`src/rtl/striping.sv`:
```
// Transmit-side byte striping: deals one word stream alternately onto two lanes,
// each lane word held for two clk_2f cycles so the lanes run at the clk_f rate.
module striping #(
  parameter int WIDTH = 32,
  parameter int CNT_W = 8
) (
  input  logic             clk_2f,
  input  logic             reset,
  input  logic [WIDTH-1:0] data_in,
  input  logic             valid_in,
  output logic [WIDTH-1:0] lane_0,
  output logic             valid_0,
  output logic [WIDTH-1:0] lane_1,
  output logic             valid_1,
  output logic             lane_sel,
  output logic [CNT_W-1:0] word_count
);

  logic [WIDTH-1:0] lane_0_r;
  logic [WIDTH-1:0] lane_1_r;
  logic             valid_0_r;
  logic             valid_1_r;
  logic             sel_r;
  logic [CNT_W-1:0] count_r;

  logic [WIDTH-1:0] slot_data_s;
  logic [CNT_W-1:0] count_next_s;

  // Next slot contents and counter value; idle slots carry an all-zero word
  always_comb begin
    slot_data_s  = {WIDTH{1'b0}};
    count_next_s = count_r;
    if (valid_in) begin
      slot_data_s  = data_in;
      count_next_s = count_r + CNT_W'(1);
    end else begin
      slot_data_s  = {WIDTH{1'b0}};
      count_next_s = count_r;
    end
  end

  // Lane registers, free-running selector and word counter
  always_ff @(posedge clk_2f) begin
    if (reset) begin
      lane_0_r  <= {WIDTH{1'b0}};
      lane_1_r  <= {WIDTH{1'b0}};
      valid_0_r <= 1'b0;
      valid_1_r <= 1'b0;
      sel_r     <= 1'b0;
      count_r   <= {CNT_W{1'b0}};
    end else begin
      // Selector toggles every edge so idle cycles still consume a slot
      sel_r   <= ~sel_r;
      count_r <= count_next_s;
      if (sel_r == 1'b0) begin
        lane_0_r  <= slot_data_s;
        valid_0_r <= valid_in;
      end else begin
        lane_1_r  <= slot_data_s;
        valid_1_r <= valid_in;
      end
    end
  end

  assign lane_0     = lane_0_r;
  assign valid_0    = valid_0_r;
  assign lane_1     = lane_1_r;
  assign valid_1    = valid_1_r;
  assign lane_sel   = sel_r;
  assign word_count = count_r;

endmodule
```
`config.mk`:
```
export PLATFORM = asap7
export DESIGN_NAME = striping
export DESIGN_NICKNAME = d
export VERILOG_FILES = /design/src/rtl/striping.sv
export SDC_FILE = /design/constraint.sdc
export NUM_CORES = 1
export LEC_CHECK = 0
export ABC_AREA = 1
export BUFFER_PORTS_ARGS = -buffer_cell BUFx2_ASAP7_75t_R
export CAP_MARGIN = 0
export CORE_MARGIN = 0.5
export CORE_UTILIZATION = 52
export CORNER = TC
export CTS_BUF_LIST = BUFx8_ASAP7_75t_R
export DETAILED_ROUTE_END_ITERATION = 10
export GPL_ROUTABILITY_DRIVEN = 0
export PLACE_DENSITY_LB_ADDON = 0.2
export SETUP_SLACK_MARGIN = 40.0
export SYNTH_ARGS = -nofsm -noshare
export SYNTH_HDL_FRONTEND = slang
export SYNTH_SLANG_ARGS = --single-unit
```
`constraint.sdc`:
```
# times in ps, capacitances in fF
create_clock -name clk_2f -period 255 [get_ports clk_2f]
set_input_delay 12.75 -clock clk_2f [delete_from_list [all_inputs] [get_ports clk_2f]]
set_output_delay 12.75 -clock clk_2f [all_outputs]
set_load 0.5 [all_outputs]
```
==> impl_metrics.tcl, run 1 <==
set metrics [dict create \
    skew_ps 2.66 \
    antenna_left 0 \
    clock-sinks 75 \
    seqPwrFrac 0.526 \
    worstSetupStartpointType "flip-flop" \
    wl_m3_um 330 \
    synth_top_area_frac 0.559 \
    viasPerCell 6.26 \
    die_x_um 9.68 \
    max_stage_delay_ps 71 \
    netlist_top_cells_area "DFFHQNx1, AO32x1, INVx1" \
    cp_slowest_cell "DFFHQNx1" \
    synth_seq_cells 75 \
    switching_share 0.240 \
    io_pins 110 \
    synth_cell_types 20 \
    start_util 0.545 \
    area_growth_pct 31.7 \
    clock-root-buffer "BUFx8" \
    stdcell_count 477 \
    wire_per_inst_um 1.48 \
    seq_area_frac_synth 0.559 \
    tightest_slew_ps 82.0 \
    cellLeakagePower_nw 46.1 \
    grt_max_degree 63 \
    drive_gt1_frac 0.439 \
    cp_max_fo 44 \
    crit_type "reg2reg" \
    drc_errors 0 \
    vdd.ir_drop.worst_v 0.00520 \
    yosys.area.top_type "DFFHQNx1" \
    cts-resized-gates 0 \
    antenna_cells 0 \
    worstPathArrival_ps 245 \
    wl_m2_um 248 \
    setup_viol 0 \
    fp.dieArea_um2 93.6 \
    p_clk_frac 0.367 \
    maxSlewViolCount 0 \
    io_buffers 109 \
    placementRows 31 \
    first_global_vias 2758 \
    fin_util 0.717 \
    place_area_um2 46.9 \
    status "finished clean" \
    syn_nets 309 \
    yosys_warnings 1 \
    rsz0062_at_grt "false" \
    first_pass_iters 2 \
    finalWirelength_um 705 \
    syn_inst 274 \
    ctsHtreeMaxLevel 3 \
    layout_commonest_cell "BUFx2" \
    cts_max_path_buffers 2 \
    grt_pass1_wl_um 1120 \
    insertion_delay_ps 52 \
    drtIter0Drc 56 \
    period_share 0.776 \
    final-hold-violation-count 0 \
    layout_min_cycle_time_ps 198 \
    p_comb_frac 0.107 \
    cts_tree "built" \
    fp.dieH_um 9.68 \
    final_cell_mix "BUFx2, DFFHQNx1, INVx1" \
    path_cells "INVx5 -> NOR2x2 -> BUFx3 -> AO32x1" \
    core_region_area_um2 71.9 \
    whs_path_depth 3 \
    vias 2986 \
    numCtsBuffers 9 \
    cellPowerDensity_nw_per_um2 13700 \
    setup_tns_ps 0 \
    grt_overflow 0 \
    hold_path_class "in2reg" \
    drv_cap 0 \
    dp_cells 427 \
    num-nets-final 446 \
    synth.avg_cell_area_um2 0.143 \
    p_int_w 0.000538 \
    grt.total_usage 0.0951 \
    end_kind "flip-flop" \
    power_switching_w 0.000170 \
    required_ps 302 \
    slew_headroom 0.744 \
    whs_ps 1.07 \
    post-route-cell-area_um2 51.6 \
    r2r_cells 4 \
    route.m4.wl_um 83 \
    mappedNetlistArea_um2 39.1 \
    fmax_mhz 5050 \
    clk_pin_slew_ps 16 \
    place_hpwl_um 465 \
]
[area by class of cell]
class                      count  area [um2]
inverter                      76        3.43
timing repair buffer         149        11.1
sequential                    75        21.9
multi-input combinational    100        11.3
clock buffer                   9        1.57
tap                           62        1.81
fill                         360        20.3
clock inverter                 6       0.510
[flip-flops by register name (all words and copies together) (netlist names)]
signal	count
lane_0	32
lane_1	32
word_count	8
lane_sel	1
valid_0	1
valid_1	1
[worst max-delay path: cells and delay by family (launching register included)]
kind,cells,cell delay [ps]
flops,1,71
buf+inv,2,59
compound gates,1,47
simple gates,1,11
[metal layers]
layer | global-route usage | up-vias | share of wire
M3 | 0.185 | 207 | 0.47
M1 | - | 1208 | -
M5 | 0.0506 | 0 | 0.061
M4 | 0.0429 | 66 | 0.12
M7 | 0 | - | 0
M6 | 0 | 0 | 0
M2 | 0.190 | 1505 | 0.35
[Yosys cell counts]
cell type	count
DFFHQNx1	75
INVx1	72
AO32x1	64
BUFx2	12
BUFx6f	10
NAND2x1	8
NOR2x1	7
AND2x2	4
OA21x2	4
INVx2	3
NOR2x2	3
AO21x1	2
AO22x2	2
AOI211x1	2
AND3x1	1
AOI21x1	1
BUFx12f	1
INVx5	1
NAND2x2	1
OAI21x1	1
[logic make-up after synthesis]
family	count (synthesis)	share of synthesized area
AOI/OAI and AO/OA	76	0.228
DFF	75	0.559
buffers and inverters	99	0.154
and+or+nand+nor	24	0.0596
[through the flow]
stage	setup slack, ps	power, W
2_1_floorplan	72.4	0.000429
3_3_place_gp	58.6	0.000450
3_5_place_dp	55.7	0.000451
4_1_cts	58.8	0.000711
5_1_grt	51.4	0.000726
6_report	57.1	0.000708
[power by group through the flow]
stage	combinational [W]	clock [W]	sequential (W)
2_1_floorplan	0.0000455	0	0.000383
3_3_place_gp	0.0000664	0	0.000384
3_5_place_dp	0.0000669	0	0.000384
4_1_cts	0.0000758	0.000263	0.000373
5_1_grt	0.0000803	0.000273	0.000373
6_report	0.0000761	0.000260	0.000373
[repair_timing]
item                                   4_1_cts  5_1_grt
hold buffers                                34        1
endpoints found under the hold margin       67        1
setup buffers                                0        0
setup endpoints to repair                    0        0
[path summary, 6_finish.rpt]
path / start / to / slack (ps)
worst max-delay path: lane_sel$_SDFF_PP0_ / lane_1[30]$_SDFFE_PP0P_ / 57
worst min-delay path: reset / word_count[2]$_SDFFE_PP0P_ / 1
worst max register to register: lane_sel$_SDFF_PP0_ / lane_1[30]$_SDFFE_PP0P_ / 57
worst min register to register: lane_0[17]$_SDFFE_PP0N_ / lane_0[17]$_SDFFE_PP0N_ / 63
Note: power is estimated with default switching activity, not from simulation.
==> run 2, diff against run 1 <==
==> constraint.sdc (replaced) <==
# times in ps, capacitances in fF
create_clock -name clk_2f -period 190 [get_ports clk_2f]
set_input_delay 9.5 -clock clk_2f [delete_from_list [all_inputs] [get_ports clk_2f]]
set_output_delay 9.5 -clock clk_2f [all_outputs]
set_load 0.5 [all_outputs]
==> impl_metrics.tcl, run 2 (synthesized netlist as in run 1, its figures left out) <==
set metrics [dict create \
    route.m4.wl_um 95 \
    io_buffers 109 \
    fp.dieH_um 9.68 \
    layout_commonest_cell "BUFx2" \
    regToRegSetupSlack_ps 7 \
    setup_viol 0 \
    status "finished clean" \
    num-nets-final 494 \
    setup_tns_ps 0 \
    first_global_vias 3013 \
    worstPathArrival_ps 231 \
    total_power_w 0.000995 \
    fmax_mhz 5460 \
    ctsHtreeMaxLevel 3 \
    place_hpwl_um 485 \
    worstSetupStartpointType "flip-flop" \
    first_pass_iters 4 \
    final_cell_mix "BUFx2, DFFHQNx1, INVx1" \
    grt_max_degree 39 \
    tightest_slew_ps 85.2 \
    period_share 0.964 \
    antenna_cells 0 \
    cts_tree "built" \
    crit_type "reg2reg" \
    cp_max_fo 38 \
    r2r_start "lane_sel$_SDFF_PP0_" \
    end_kind "flip-flop" \
    clock-root-buffer "BUFx8" \
    drc_errors 0 \
    wire_per_inst_um 1.52 \
    finalWirelength_um 798 \
    clk_pin_slew_ps 16 \
    start_util 0.545 \
    viasPerCell 6.16 \
    insertion_delay_ps 53 \
    area_growth_pct 44.6 \
    path_cells "NOR2x2 -> BUFx12f -> AO32x1" \
    required_ps 238 \
    die_x_um 9.68 \
    numCtsBuffers 9 \
    wl_m3_um 397 \
    drive_gt1_frac 0.504 \
    io_pins 110 \
    vias 3242 \
    fp.dieArea_um2 93.6 \
    crit_path_start "lane_sel$_SDFF_PP0_" \
    cp_slowest_cell "DFFHQNx1" \
    antenna_left 0 \
    grt_overflow 0 \
    wl_m2_um 270 \
    skew_ps 3.09 \
    slew_headroom 0.734 \
    max_stage_delay_ps 73 \
    maxSlewViolCount 0 \
    cellLeakagePower_nw 54.4 \
    cts_max_path_buffers 2 \
    timing.rr.end "lane_0[9]$_SDFFE_PP0N_" \
    drtIter0Drc 81 \
    layout_min_cycle_time_ps 183 \
    final-hold-violation-count 0 \
    cellPowerDensity_nw_per_um2 17600 \
    rsz0062_at_grt "true" \
    grt.total_usage 0.105 \
    r2r_cells 3 \
    hold_path_class "in2reg" \
    clock-sinks 75 \
    vdd.ir_drop.worst_v 0.00476 \
    crit_end "lane_0[9]$_SDFFE_PP0N_" \
    drv_cap 0 \
    core_region_area_um2 71.9 \
    grt_pass1_wl_um 1220 \
    placementRows 31 \
]
## run 2: how the worst min path moves through the flow
stage	start	to	slack, ps	depth (start not counted)
after floorplan	data_in[0]	lane_1[0]$_SDFFE_PP0P_	21	1
after global placement	reset	word_count[3]$_SDFFE_PP0P_	38	2
after detailed placement	reset	word_count[3]$_SDFFE_PP0P_	37	2
after CTS	data_in[30]	lane_0[30]$_SDFFE_PP0N_	0.0003	3
after global routing	data_in[15]	lane_0[15]$_SDFFE_PP0N_	0.01	3
final	data_in[6]	lane_1[6]$_SDFFE_PP0P_	0.9	3
## run 2: layout make-up
class / count / area (um2)
sequential: 75 / 21.9
timing repair buffer: 197 / 15.7
fill: 331 / 15.3
multi-input combinational: 100 / 11.5
inverter: 76 / 3.47
tap: 62 / 1.81
clock buffer: 10 / 1.75
clock inverter: 6 / 0.496
## run 2: metrics by stage
stage | setup slack, ps | utilization | std cells | area [um2] | hold slack (ps)
after detailed placement | 15.3 | 0.660 | 430 | 47.4 | 37.3
after global routing | 9.80 | 0.788 | 526 | 56.6 | 0.0147
after CTS | 17.7 | 0.767 | 513 | 55.2 | 0.000278
after floorplan | 11.5 | - | 274 | 39.3 | 20.8
final | 6.85 | 0.788 | 526 | 56.6 | 0.880
after global placement | 16.4 | 0.660 | 430 | 47.4 | 38.1
## run 2: timing repair
| item | 4_1_cts | 5_1_grt |
|---|---|---|
| endpoints found under the setup margin | 82 | 108 |
| hold endpoints to repair | 67 | 13 |
| pin swaps | 2 | 2 |
| hold buffers | 61 | 11 |
| setup buffers | 6 | 2 |
| gates resized for setup | 13 | 29 |
## run 2: critical path: cells and delay by family, from the launching register on
kind / cells / cell delay, ps
AOI/OAI and AO/OA: 1 / 40
buffers and inverters: 1 / 27
DFF: 1 / 73
and+or+nand+nor: 1 / 27
## run 2: routing by layer
layer,vias to the layer above,global-route usage,part of all wire
M7,-,0,0
M6,0,0,0
M5,0,0.0366,0.044
M4,59,0.0528,0.12
M3,227,0.221,0.50
M2,1651,0.202,0.34
M1,1305,-,-
## run 2: power breakdown
part	switching [W]	leakage, nW	internal [W]
Combinational	0.0000553	34.8	0.0000708
Sequential	0.00000659	16.7	0.000493
Clock	0.000176	2.95	0.000193
Total	0.000238	54.4	0.000757
